## config.mk

```make
export PLATFORM = ihp-sg13g2
export DESIGN_NAME = i2c_reg_ctrl
export DESIGN_NICKNAME = d
export VERILOG_FILES = /design/src/rtl/i2c_pkg.sv /design/src/rtl/i2c_reg_ctrl.sv
export SDC_FILE = /design/constraint.sdc
export NUM_CORES = 1
export LEC_CHECK = 0
export BUFFER_PORTS_ARGS = -buffer_cell sg13g2_buf_1
export CORE_MARGIN = 20
export CORE_UTILIZATION = 45
export CTS_BUF_LIST = sg13g2_buf_16
export CTS_CLUSTER_SIZE = 4
export DETAILED_ROUTE_END_ITERATION = 8
export GPL_TIMING_DRIVEN = 0
export PLACE_DENSITY = 0.68
export SLEW_MARGIN = 20
export SYNTH_ARGS = -nofsm -noshare
export SYNTH_HDL_FRONTEND = slang
export SYNTH_SLANG_ARGS = --single-unit
export TNS_END_PERCENT = 1
```

## constraint.sdc

```tcl
create_clock -name clk -period 2.3 [get_ports clk]
set_clock_uncertainty 0.15 [all_clocks]
set_input_delay 0.23 -clock clk [delete_from_list [all_inputs] [get_ports clk]]
set_output_delay 0.23 -clock clk [all_outputs]
set_load 0.02 [all_outputs]
```

## src/rtl/i2c_pkg.sv

```systemverilog
// i2c_pkg -- shared definitions for the I2C register-access controller.
//   state_t      : sequencer states
//   WR_BYTES/RD_BYTES and their last-index forms : bytes per transaction
//   RW_WRITE/RW_READ : R/W bit appended to the 7-bit device address
//   byte_cmd_t / byte_cmd() : per-byte command presented to the byte engine
package i2c_pkg;

   typedef enum logic [2:0] {
      ST_IDLE  = 3'd0,
      ST_ISSUE = 3'd1,
      ST_WAIT  = 3'd2,
      ST_NEXT  = 3'd3,
      ST_RESP  = 3'd4
   } state_t;

   localparam int WR_BYTES = 3;
   localparam int RD_BYTES = 4;
   localparam logic [1:0] WR_LAST_IDX = 2'd2;
   localparam logic [1:0] RD_LAST_IDX = 2'd3;

   localparam logic RW_WRITE = 1'b0;
   localparam logic RW_READ  = 1'b1;

   typedef struct packed {
      logic [7:0] data;
      logic       w_rn;
      logic       first;
      logic       last;
      logic       ack_out;
   } byte_cmd_t;

   // Byte idx of a transaction. Write: addr+W, reg, data.
   // Read: addr+W, reg (ends the write phase), addr+R (repeated START), read byte.
   function automatic byte_cmd_t byte_cmd(input logic       wr,
                                          input logic [1:0] idx,
                                          input logic [6:0] dev,
                                          input logic [7:0] ra,
                                          input logic [7:0] wd);
      byte_cmd_t cmd;
      cmd.data    = 8'h00;
      cmd.w_rn    = 1'b1;
      cmd.first   = 1'b0;
      cmd.last    = 1'b0;
      cmd.ack_out = 1'b0;
      case (idx)
         2'd0: begin
            cmd.data  = {dev, RW_WRITE};
            cmd.first = 1'b1;
         end
         2'd1: begin
            cmd.data = ra;
            cmd.last = ~wr;
         end
         2'd2: begin
            if (wr) begin
               cmd.data = wd;
               cmd.last = 1'b1;
            end else begin
               cmd.data  = {dev, RW_READ};
               cmd.first = 1'b1;
            end
         end
         2'd3: begin
            // Master receives; ack_out=1 NACKs the single read byte before STOP.
            cmd.data    = 8'hFF;
            cmd.w_rn    = 1'b0;
            cmd.ack_out = 1'b1;
            cmd.last    = 1'b1;
         end
         default: begin
            cmd.data = 8'h00;
         end
      endcase
      return cmd;
   endfunction

endpackage

```

## src/rtl/i2c_reg_ctrl.sv

```systemverilog
// i2c_reg_ctrl -- sequences single-register I2C writes and reads through a
// byte-level I2C engine, with NACK reporting and a per-byte timeout.
// Ports:
//   clk, rst_n                   : clock, async active-low reset
//   req, req_wr, dev_addr,
//   reg_addr, wdata, ready       : request side (accepted when req & ready)
//   resp_valid, rdata,
//   err_nack, err_timeout        : response side (valid with resp_valid pulse)
//   byte_start, byte_data,
//   byte_w_rn, byte_first,
//   byte_last, byte_ack_out      : command to the byte engine
//   byte_rdata, byte_ack_in,
//   byte_done                    : completion from the byte engine
module i2c_reg_ctrl
   import i2c_pkg::*;
#(
   parameter int TIMEOUT_CYCLES = 4096
) (
   input  logic       clk,
   input  logic       rst_n,
   input  logic       req,
   input  logic       req_wr,
   input  logic [6:0] dev_addr,
   input  logic [7:0] reg_addr,
   input  logic [7:0] wdata,
   output logic       ready,
   output logic       resp_valid,
   output logic [7:0] rdata,
   output logic       err_nack,
   output logic       err_timeout,
   output logic       byte_start,
   output logic [7:0] byte_data,
   output logic       byte_w_rn,
   output logic       byte_first,
   output logic       byte_last,
   output logic       byte_ack_out,
   input  logic [7:0] byte_rdata,
   input  logic       byte_ack_in,
   input  logic       byte_done
);

   localparam int TW = $clog2(TIMEOUT_CYCLES + 1);
   localparam logic [TW-1:0] TMO_LAST = TW'(TIMEOUT_CYCLES - 1);

   state_t        state_r;
   logic [1:0]    idx_r;
   logic [TW-1:0] tcnt_r;
   logic          wr_r;
   logic [6:0]    dev_r;
   logic [7:0]    reg_r;
   logic [7:0]    wdata_r;

   byte_cmd_t     acc_cmd_s;
   byte_cmd_t     nxt_cmd_s;
   logic [1:0]    last_idx_s;
   logic [TW-1:0] tcnt_inc_s;

   // Next byte command and counter helpers
   always_comb begin
      acc_cmd_s  = byte_cmd(req_wr, 2'd0, dev_addr, reg_addr, wdata);
      nxt_cmd_s  = byte_cmd(wr_r, idx_r + 2'd1, dev_r, reg_r, wdata_r);
      tcnt_inc_s = tcnt_r + TW'(1);
      if (wr_r) begin
         last_idx_s = WR_LAST_IDX;
      end else begin
         last_idx_s = RD_LAST_IDX;
      end
   end

   // Transaction sequencer, timeout counter and all registered outputs
   always_ff @(posedge clk or negedge rst_n) begin
      if (!rst_n) begin
         state_r      <= ST_IDLE;
         idx_r        <= 2'd0;
         tcnt_r       <= '0;
         wr_r         <= 1'b0;
         dev_r        <= 7'd0;
         reg_r        <= 8'd0;
         wdata_r      <= 8'd0;
         ready        <= 1'b1;
         resp_valid   <= 1'b0;
         rdata        <= 8'h00;
         err_nack     <= 1'b0;
         err_timeout  <= 1'b0;
         byte_start   <= 1'b0;
         byte_data    <= 8'h00;
         byte_w_rn    <= 1'b1;
         byte_first   <= 1'b0;
         byte_last    <= 1'b0;
         byte_ack_out <= 1'b0;
      end else begin
         case (state_r)
            ST_IDLE: begin
               if (req && ready) begin
                  wr_r        <= req_wr;
                  dev_r       <= dev_addr;
                  reg_r       <= reg_addr;
                  wdata_r     <= wdata;
                  ready       <= 1'b0;
                  idx_r       <= 2'd0;
                  rdata       <= 8'h00;
                  err_nack    <= 1'b0;
                  err_timeout <= 1'b0;
                  // Command is loaded together with the start pulse so it is
                  // already stable on the cycle byte_start is seen.
                  {byte_data, byte_w_rn, byte_first, byte_last, byte_ack_out} <= acc_cmd_s;
                  byte_start  <= 1'b1;
                  state_r     <= ST_ISSUE;
               end else begin
                  ready <= 1'b1;
               end
            end
            ST_ISSUE: begin
               byte_start <= 1'b0;
               tcnt_r     <= '0;
               state_r    <= ST_WAIT;
            end
            ST_WAIT: begin
               // byte_done is checked first so it beats a coincident expiry.
               if (byte_done) begin
                  if (byte_w_rn) begin
                     if (byte_ack_in) begin
                        err_nack <= 1'b1;
                     end else begin
                        err_nack <= err_nack;
                     end
                  end else begin
                     rdata <= byte_rdata;
                  end
                  state_r <= ST_NEXT;
               end else if (tcnt_inc_s == TMO_LAST) begin
                  // Expiry lands resp_valid TIMEOUT_CYCLES after byte_start.
                  tcnt_r      <= tcnt_inc_s;
                  err_timeout <= 1'b1;
                  resp_valid  <= 1'b1;
                  state_r     <= ST_RESP;
               end else begin
                  tcnt_r <= tcnt_inc_s;
               end
            end
            ST_NEXT: begin
               if (idx_r != last_idx_s) begin
                  idx_r      <= idx_r + 2'd1;
                  {byte_data, byte_w_rn, byte_first, byte_last, byte_ack_out} <= nxt_cmd_s;
                  byte_start <= 1'b1;
                  state_r    <= ST_ISSUE;
               end else begin
                  resp_valid <= 1'b1;
                  state_r    <= ST_RESP;
               end
            end
            ST_RESP: begin
               resp_valid <= 1'b0;
               ready      <= 1'b1;
               state_r    <= ST_IDLE;
            end
            default: begin
               resp_valid <= 1'b0;
               byte_start <= 1'b0;
               ready      <= 1'b1;
               state_r    <= ST_IDLE;
            end
         endcase
      end
   end

endmodule

```

==> reports/metrics.csv, run 1 <==
stage,metric,value,unit
sta,Slew HR,0.875,
synth,Ys Warns,1,
route,DR vias,2819,
sta,Fin Hold WS,43.1,ps
cells_and_area,P&R area growth vs syn,24.8,%
sta,Final TNS setup,0,ps
placed_design,HPWL after DPL,9090,um
synth,Yosys cell types,31,
clock_network,CTS max path bufs,2,
clock_network,H-tree levels,4,
status,failing checks,fanout limit,
worst_setup_path,R2R Setup Slk,700,ps
power,Max rail drop VDD,9300,uV
cells_and_area,diode count,0,
placed_design,Final GP Congestion,0.533,
synth,Post-Syn Area,5940,um2
worst_setup_path,Reg-to-Reg Start,ready,
sta,RSZ-0062 raised after global routing,false,
route,DRT Pass-1 Iters,4,
sta,FMAX,0.624,GHz
global_route,GRT Total Usage,0.0727,
route,wire length per cell,27.8,um
die,num tapcells,0,
route,WL final,12400,um
sta,Final period util,0.696,
global_route,wire length of the first global-routing pass,19300,um
worst_setup_path,RR Endpoint,byte_w_rn,
worst_setup_path,Worst EP required,2240,ps
clock_network,# clock sinks,67,
status,status,"finished, violations left",
route,Vias/cell,6.33,
sta,final setup vio count,0,
route,DRT antenna net count,0,
worst_setup_path,CP startpoint,ready,
clock_network,# resized after CTS,0,
power,power per cell area,686,nW/um2
global_route,largest net degree at the start of global routing,17,
synth,"Net Count, Synth",366,
clock_network,CTS tree,built,
sta,Hold Fails Final Rpt,0,
route,Residual DRC,0,
worst_hold_path,Hold Path Stages,3,
placed_design,Port Buffers,61,
cells_and_area,Fillers,660,
run,maxcap violations,0,
worst_setup_path,reg2reg path depth,8,
cells_and_area,most frequent cells in the layout,"buf_1, dfrbpq_1, inv_1, mux2_1, o21ai_1",
die,die outline height,155,um
worst_setup_path,Crit. End Element,register,
synth,sequential share of the synthesized area,0.553,
cells_and_area,fraction of layout cells with a size suffix above 1,0.0719,
clock_network,Worst-path clk slew,20,ps
synth,Main synth FF type,dfrbpq_1,
cells_and_area,Nets,471,
die,row cnt,29,
worst_hold_path,hold crit path type,input port to register,
synth,Avg Inst Size Synth,18.1,um2
die,die area,24000,um2
global_route,GRT overflow,0,
worst_setup_path,WS Path Type,register to register,
synth,#FFs+latches synth,67,
route,initial DRC count,150,
die,Core ar.,12500,um2
sta,Slew @ Worst Pin,314,ps
clock_network,worst skew pair latency,210,ps
global_route,antenna violations before repair,0,
sta,Max Slew Vio Count,0,
worst_setup_path,Worst Path Max Fanout,8,
worst_setup_path,Critical Path End,byte_w_rn,
synth,Post-Syn Instances,329,
clock_network,CTS Buf Count,17,
worst_setup_path,startpoint types,register,
sta,pins over their fanout limit,1,
clock_network,post-CTS setup buffer count,0,
clock_network,Root Driver,buf_16,
global_route,number of global-route vias before repair,2918,
die,I/O pin count,62,
sta,minimum clock period,1600,ps
die,Initial Util,0.474,
cells_and_area,"commonest non-fill, non-tap cell in the layout",buf_1,
power,Leak,0.368,uW
die,die width,155,um
cells_and_area,Util after Layout,0.592,
worst_setup_path,WP data arrival,1540,ps
-- worst min path at each step --
stage / slack (ps) / startpoint / end
after floorplan: 140 / ready / ready
after global placement: 130 / rdata[0] / rdata[0]
after detailed placement: 130 / rdata[6] / rdata[6]
after CTS: 20 / req_wr / wr_r
after global routing: 20 / wdata[7] / wdata_r[7]
final: 40 / byte_rdata[1] / rdata[1]
-- routing by layer --
layer	GRT usage	vias up	wire length, um
Metal3	0.116	85	5770
Metal2	0.182	1302	6130
Metal5	0	-	0
Metal1	-	1432	-
Metal4	0	0	454
-- where the power goes --
part / internal, uW / switching, uW / total, uW
registers: 2200 / 176 / 2370
logic: 531 / 669 / 1200
clock network: 1080 / 432 / 1510
-- cells in the mapped netlist (2+ instances only) --
master	n	area [um2]
dfrbpq_1	67	3280
inv_1	32	174
mux2_1	28	508
o21ai_1	23	209
nand3_1	20	181
a22oi_1	19	206
or2_1	17	154
nor2_1	16	116
nand4_1	13	142
nand2_1	11	79.8
a21oi_1	10	90.7
buf_2	9	81.6
nand3b_1	9	114
buf_1	8	58.1
nand2b_1	7	63.5
nor3_1	7	63.5
nor4_1	6	65.3
a21o_1	5	63.5
nor2b_1	4	36.3
and2_1	3	27.2
xnor2_1	3	43.5
buf_4	2	29.0
xor2_1	2	29.0
-- cell type report --
cell class	instances	area, um2	share of cell area
inverters	32	174	0.0235
repair buffers	86	633	0.0854
flip-flops and latches	67	3280	0.443
clock buffers	17	771	0.104
multi-input cells	211	2310	0.312
plain buffers	19	169	0.0228
clock inverters	13	70.8	0.00954
-- stage by stage --
step | instances | cell area [um2] | setup WS (ps) | total power (uW)
after floorplan | 329 | 5940 | 1140 | 3170
after global placement | 390 | 6380 | 60.5 | 3500
after detailed placement | 414 | 6560 | 642 | 3570
after CTS | 444 | 7400 | 703 | 5100
after global routing | 445 | 7410 | 602 | 5290
final | 445 | 7410 | 698 | 5090
-- critical path, cell delays in order (launching register included) --
cell and delay, ps:
dfrbpq_1 180, nand2b_1 160, or4_1 200, buf_4 90, buf_1 170, and2_1 120
buf_2 90, buf_1 180, a21o_1 160
-- kinds of logic after synthesis --
kind of cell | after synthesis | share of synthesized area
buf+inv | 51 | 0.0578
flops | 67 | 0.553
mux | 28 | 0.0856
simple gates | 120 | 0.193
compound gates | 58 | 0.0983
xor+xnor | 5 | 0.0122
-- state kept, by name (all words and copies together) (netlist names) --
register,cells
err_nack,1
byte_ack_out,1
byte_first,1
err_timeout,1
idx_r,2
byte_data,8
reg_r,8
tcnt_r,13
wdata_r,8
ready,1
rdata,8
resp_valid,1
byte_last,1
wr_r,1
byte_w_rn,1
state_r,3
byte_start,1
dev_r,7
-- timing repair --
| item | in CTS | in global routing |
|---|---|---|
| hold endpoints to repair | 0 | 1 |
| hold buffers | 0 | 1 |
| setup endpoints to repair | 0 | 0 |
Note: power is estimated with default switching activity, not from simulation.
==> run 2, diff against run 1 <==
--- a/config.mk
+++ b/config.mk
@@ -5,6 +5,7 @@
 export SDC_FILE = /design/constraint.sdc
 export NUM_CORES = 1
 export LEC_CHECK = 0
+export ABC_AREA = 1
 export BUFFER_PORTS_ARGS = -buffer_cell sg13g2_buf_1
 export CORE_MARGIN = 20
 export CORE_UTILIZATION = 45
==> constraint.sdc (replaced) <==
create_clock -name clk -period 1.5 [get_ports clk]
set_clock_uncertainty 0.15 [all_clocks]
set_input_delay 0.15 -clock clk [delete_from_list [all_inputs] [get_ports clk]]
set_output_delay 0.15 -clock clk [all_outputs]
set_load 0.02 [all_outputs]
==> reports/metrics.csv, run 2 <==
stage,metric,value,unit,change
sta,minimum clock period,1500,ps,-101 ps
synth,"Net Count, Synth",357,,-2.5%
cells_and_area,diode count,0,,unchanged
die,die area,23000,um2,-4.1%
cells_and_area,Fillers,583,,-12%
synth,Avg Inst Size Synth,17.5,um2,-2.8%
clock_network,worst skew pair latency,210,ps,about the same
global_route,largest net degree at the start of global routing,17,,unchanged
cells_and_area,most frequent cells in the layout,"buf_1, dfrbpq_1, inv_1, nand2_1, o21ai_1",,
global_route,antenna violations before repair,0,,unchanged
sta,RSZ-0062 raised after global routing,true,,
synth,Post-Syn Instances,320,,-2.7%
sta,Fin Hold WS,90.8,ps,+47.7 ps
placed_design,Port Buffers,61,,unchanged
cells_and_area,Nets,502,,+6.6%
route,Vias/cell,5.73,,-9.6%
worst_setup_path,Worst Path Max Fanout,5,,-3
cells_and_area,P&R area growth vs syn,38.2,%,
synth,top-area cell type share of the netlist area,0.585,,+0.0319
sta,FMAX,0.666,GHz,+6.7%
cells_and_area,"commonest non-fill, non-tap cell in the layout",buf_1,,
sta,pins over their fanout limit,1,,unchanged
synth,commonest cells in the netlist,"dfrbpq_1, inv_1, nand2_1, o21ai_1, a21oi_1",,
worst_setup_path,largest stage delay on the critical path,180,ps,-20 ps
route,Residual DRC,0,,unchanged
sta,Slew HR,0.831,,-0.0439
die,Initial Util,0.476,,+0.00208
power,Max rail drop VDD,7050,uV,-24%
clock_network,Root Driver,buf_16,,
sta,Hold Fails Final Rpt,0,,unchanged
synth,Yosys cell types,25,,-19%
sta,final worst slack,-0.588,ps,-699 ps
clock_network,Worst-path clk slew,20,ps,about the same
route,DRT antenna net count,0,,unchanged
die,row cnt,28,,-3.4%
placed_design,Final GP Congestion,0.506,,-5.0%
status,status,"finished, violations left",,
cells_and_area,Top reg by flops,tcnt_r,,
die,I/O pin count,62,,unchanged
sta,Final period util,1.00,,+0.304
global_route,wire length of the first global-routing pass,18700,um,-3.2%
synth,Post-Syn Area,5610,um2,-5.5%
route,Metal3 Wirelength,5250,um,-8.9%
cells_and_area,fraction of layout cells with a size suffix above 1,0.116,,+0.0436
route,DRT Metal2 WL,6480,um,+5.7%
synth,most common cell in the netlist,dfrbpq_1,,
sta,Slew @ Worst Pin,424,ps,+110 ps
route,wire length per cell,25.1,um,-9.6%
cells_and_area,max reg flops,13,,unchanged
sta,final setup vio count,1,,+1
route,WL final,11900,um,-3.3%
sta,Max Slew Vio Count,0,,unchanged
route,initial DRC count,156,,+4.0%
synth,cell taking the most area after synthesis,dfrbpq_1,,
route,DRT Pass-1 Iters,4,,unchanged
synth,top area cells in the synthesized netlist,"dfrbpq_1, o21ai_1, mux2_1",,
route,top sig layer,Metal4,,
global_route,GRT overflow,0,,unchanged
route,Metal4 Wirelength,209,um,-54%
clock_network,CTS max path bufs,2,,unchanged
global_route,GRT Total Usage,0.0723,,-0.000459
sta,Final TNS setup,-0.588,ps,-0.588 ps
synth,#FFs+latches synth,67,,unchanged
power,Leak,0.310,uW,-16%
clock_network,CTS Buf Count,17,,unchanged
clock_network,H-tree levels,4,,unchanged
route,DR vias,2727,,-3.3%
worst_setup_path,CP max stage cell,dfrbpq_1,,
worst_setup_path,WP data arrival,1440,ps,-100 ps
die,die outline height,152,um,-2.1%
clock_network,# clock sinks,67,,unchanged
global_route,number of global-route vias before repair,2905,,-0.45%
die,die width,152,um,-2.1%
worst_setup_path,sum of buffers and inverters on the critical path,1,,-3
worst_setup_path,cells along the critical path,nand2_1 > nor2_2 > buf_1 > nand3_1 > xor2_1 > nor2_1 > nor2b_2 > nand2_2 > nand2_2 > nand3_1 > nand2_1,,
worst_setup_path,WS Path Type,register to register,,
clock_network,CTS tree,built,,
power,power per cell area,970,nW/um2,+41%
die,Core ar.,11800,um2,-5.9%
worst_setup_path,family with the most delay on the worst path,simple AND/OR/NAND/NOR gates,,
worst_setup_path,Worst EP required,1440,ps,-800 ps
worst_setup_path,startpoint types,register,,
synth,sequential share of the synthesized area,0.585,,+0.0319
run,maxcap violations,0,,unchanged
status,failing checks,"fanout limit, setup timing",,
worst_hold_path,hold crit path type,input port to register,,
worst_setup_path,Crit. End Element,register,,
die,num tapcells,0,,unchanged
synth,Ys Warns,1,,unchanged
placed_design,HPWL after DPL,8570,um,-5.7%
synth,Main synth FF type,dfrbpq_1,,
## run 2: cell count changes in the layout (fill, tap and decap cells not counted), sizes merged, moves of 12 or more
cell,delta
a221oi,+13
a22oi,-16
dlygate4sd3,+32
inv,+19
nand2,+34
o21ai,+12
or2,-17
## run 2: path summary, 6_finish.rpt
check	slack (ps)	startpoint	cells after the start	endpoint
setup / recovery	-0.6	tcnt_r[3]	11	resp_valid
hold / removal	90	byte_done	3	state_r[1]
setup reg to reg	-0.6	tcnt_r[3]	11	resp_valid
hold reg to reg	130	err_timeout	2	err_timeout
max in group asynchronous	390	rst_n	5	resp_valid
min in group asynchronous	120	rst_n	2	reg_r[7]
## run 2: final cells by class
| type | count | area [um2] | share of cell area |
|---|---|---|---|
| Buffer | 8 | 61.7 | 0.00795 |
| Clock buffer | 17 | 771 | 0.0994 |
| Clock inverter | 13 | 70.8 | 0.00912 |
| Inverter | 51 | 299 | 0.0386 |
| Sequential cell | 67 | 3290 | 0.424 |
| Timing Repair Buffer | 126 | 1250 | 0.161 |
| Multi-Input combinational cell | 194 | 2020 | 0.260 |
## run 2: what timing repair did
action                                 CTS  global route
setup buffers                            3            10
endpoints found under the hold margin   33             0
resized for setup                       10            14
hold buffers                            33             0
pin swaps                                4             5
setup endpoints to repair               36            38
## run 2: per-stage QoR
step	instances	power (uW)	util	worst slack (ps)	cell area, um2
detailed placement	400	5060	0.526	-269	6190
CTS	466	7470	0.648	-0.996	7640
global placement	381	4980	0.514	-659	6060
finish	476	7520	0.658	-0.588	7760
global route	476	7820	0.658	-86.2	7760
floorplan	320	4530	-	173	5610
## run 2: worst reg2reg max path: cells and delay by family (launching register included)
family	cells	stage delay [ps]
simple gates	9	820
xor+xnor	1	130
buf+inv	1	100
flops	1	180
## run 2: where the power goes
part	switching, uW	total (uW)	internal [uW]
sequential	236	3520	3280
combinational	984	1700	721
clock	640	2300	1660
total	1860	7520	5660
## run 2: kinds of logic (layout without fill, tap and decap cells)
group,count (synthesis),after routing,synth area share
AND/OR/NAND/NOR,96,96,0.145
AO/OA/AOI/OAI,78,78,0.145
flip-flops,67,67,0.585
buffers and inverters,59,215,0.0627
multiplexers,17,17,0.0549
XOR/XNOR,3,3,0.00776
## run 2: per-layer routing
metal	GRT usage	up-vias
Metal5	0	-
Metal4	0	0
Metal3	0.115	50
Metal2	0.182	1229
Metal1	-	1448
==> run 3, diff against run 2 <==
--- a/config.mk
+++ b/config.mk
@@ -7,13 +7,15 @@
 export LEC_CHECK = 0
 export ABC_AREA = 1
 export BUFFER_PORTS_ARGS = -buffer_cell sg13g2_buf_1
+export CELL_PAD_IN_SITES_DETAIL_PLACEMENT = 1
+export CELL_PAD_IN_SITES_GLOBAL_PLACEMENT = 1
 export CORE_MARGIN = 20
-export CORE_UTILIZATION = 45
+export CORE_UTILIZATION = 44
 export CTS_BUF_LIST = sg13g2_buf_16
 export CTS_CLUSTER_SIZE = 4
 export DETAILED_ROUTE_END_ITERATION = 8
 export GPL_TIMING_DRIVEN = 0
-export PLACE_DENSITY = 0.68
+export PLACE_DENSITY_LB_ADDON = 0.1
 export SLEW_MARGIN = 20
 export SYNTH_ARGS = -nofsm -noshare
 export SYNTH_HDL_FRONTEND = slang
==> reports/metrics.csv, run 3 (synthesis results as in run 2) <==
stage,metric,value,unit,change
sta,pins over their fanout limit,1,,unchanged
cells_and_area,Top reg by flops,tcnt_r,,
route,Metal3 Wirelength,6070,um,+16%
route,Metal4 Wirelength,324,um,+55%
worst_setup_path,WP data arrival,1460,ps,+20 ps
clock_network,CTS Buf Count,17,,unchanged
placed_design,Final GP Congestion,0.501,,-0.95%
power,power per cell area,982,nW/um2,+1.3%
global_route,largest net degree at the start of global routing,17,,unchanged
route,DR vias,2874,,+5.4%
clock_network,Root Driver,buf_16,,
route,wire length per cell,28.7,um,+14%
sta,Slew HR,0.829,,-0.00223
clock_network,CTS max path bufs,2,,unchanged
power,Max rail drop VDD,16700,uV,+140%
sta,final setup vio count,2,,+1
cells_and_area,Nets,504,,+0.40%
sta,Hold Fails Final Rpt,0,,unchanged
die,I/O pin count,62,,unchanged
sta,Slew @ Worst Pin,429,ps,+5.59 ps
die,die area,23400,um2,+1.7%
sta,final worst slack,-17.3,ps,-16.8 ps
worst_setup_path,Worst Path Max Fanout,5,,unchanged
worst_setup_path,CP startpoint,tcnt_r[1],,
global_route,number of global-route vias before repair,3082,,+6.1%
power,Leak,0.296,uW,-4.6%
worst_setup_path,Crit. End Element,register,,
clock_network,H-tree levels,4,,unchanged
global_route,GRT overflow,0,,unchanged
global_route,GRT Total Usage,0.0814,,+0.00911
placed_design,HPWL after DPL,9120,um,+6.4%
placed_design,Port Buffers,61,,unchanged
route,DRT antenna net count,0,,unchanged
die,Core ar.,12300,um2,+4.5%
cells_and_area,diode count,0,,unchanged
cells_and_area,max reg flops,13,,unchanged
global_route,antenna violations before repair,0,,unchanged
route,Vias/cell,6.01,,+4.9%
worst_setup_path,WS Path Type,register to register,,
worst_hold_path,worst hold start,dev_addr[5],,
die,die width,153,um,+0.83%
route,initial DRC count,151,,-3.2%
route,DRT Pass-1 Iters,4,,unchanged
sta,RSZ-0062 raised after global routing,true,,
sta,minimum clock period,1520,ps,+16.8 ps
sta,Max Slew Vio Count,0,,unchanged
clock_network,# clock sinks,67,,unchanged
route,top sig layer,Metal4,,
route,WL final,13700,um,+15%
cells_and_area,fraction of layout cells with a size suffix above 1,0.130,,+0.0142
sta,Fin Hold WS,30.5,ps,-60.3 ps
status,status,"finished, violations left",,
worst_setup_path,startpoint types,register,,
die,Initial Util,0.456,,-0.0204
worst_setup_path,Worst EP required,1440,ps,about the same
cells_and_area,most frequent cells in the layout,"buf_1, dfrbpq_1, inv_1, nand2_1, o21ai_1",,
cells_and_area,fin area,7790,um2,+0.42%
clock_network,worst skew pair latency,210,ps,about the same
clock_network,CTS tree,built,,
global_route,wire length of the first global-routing pass,21100,um,+13%
cells_and_area,"commonest non-fill, non-tap cell in the layout",buf_1,,
worst_hold_path,hold crit path type,input port to register,,
die,die outline height,153,um,+0.83%
die,num tapcells,0,,unchanged
route,DRT Metal2 WL,7310,um,+13%
placed_design,area of placed instances,6190,um2,unchanged
sta,FMAX,0.659,GHz,-1.1%
die,row cnt,29,,+3.6%
clock_network,Worst-path clk slew,20,ps,about the same
sta,Final period util,1.01,,+0.0112
route,Residual DRC,0,,unchanged
cells_and_area,P&R area growth vs syn,38.8,%,
status,failing checks,"fanout limit, setup timing",,
worst_setup_path,Reg-to-Reg Start,tcnt_r[1],,
run,maxcap violations,0,,unchanged
run 3: path summary, 6_finish.rpt:
check	slack, ps	endpoint	cells past startpoint
worst min-delay path	30	dev_r[5]	3
worst max register to register	-20	state_r[2]	11
worst min register to register	130	rdata[2]	2
min in group asynchronous	100	wdata_r[1]	2
worst max-delay path	-20	state_r[2]	11
max in group asynchronous	350	rdata[2]	5
run 3: final cells by class:
cell class / instances / area, um2
fillers: 765 / 4520
flip-flops and latches: 67 / 3290
multi-input cells: 194 / 2030
repair buffers: 128 / 1270
clock buffers: 17 / 771
inverters: 51 / 301
clock inverters: 13 / 70.8
plain buffers: 8 / 61.7
run 3: metal layers:
metal	track usage	vias up
Metal5	0	-
Metal4	0.00195	0
Metal3	0.123	52
Metal2	0.211	1384
Metal1	-	1438
run 3: report_power, final:
part	switching [uW]	internal (uW)
Clock	667	1660
Sequential	240	3290
Combinational	1050	747
Total	1960	5690
run 3: metrics by stage:
stage	util	setup TNS [ps]	std cells	setup slack, ps	total power, uW
after floorplan	-	0	320	173	4530
after global placement	0.492	-46630	381	-711	5020
after detailed placement	0.503	-4460	400	-340	5110
after CTS	0.621	-229	467	-48.9	7580
after global routing	0.633	-674	478	-142	7990
final	0.633	-28.4	478	-17.3	7650
run 3: what timing repair did:
action                                  CTS  global route
hold buffers                             32             0
pin swaps                                 4             9
setup buffers                             5            11
hold endpoints to repair                 32             0
gates resized for setup                  12            21
endpoints found under the setup margin   47            46
run 3: worst max-delay path, cell delays in order (launching register included):
cell and delay, ps:
dfrbpq_2 200, nand2_2 80, nor2_2 110, nand4_1 180
buf_1 120, nor3_2 110, nand3_1 110, nand2_2 60
nand2_2 70, nand2_2 50, nand3_1 100, inv_1 50
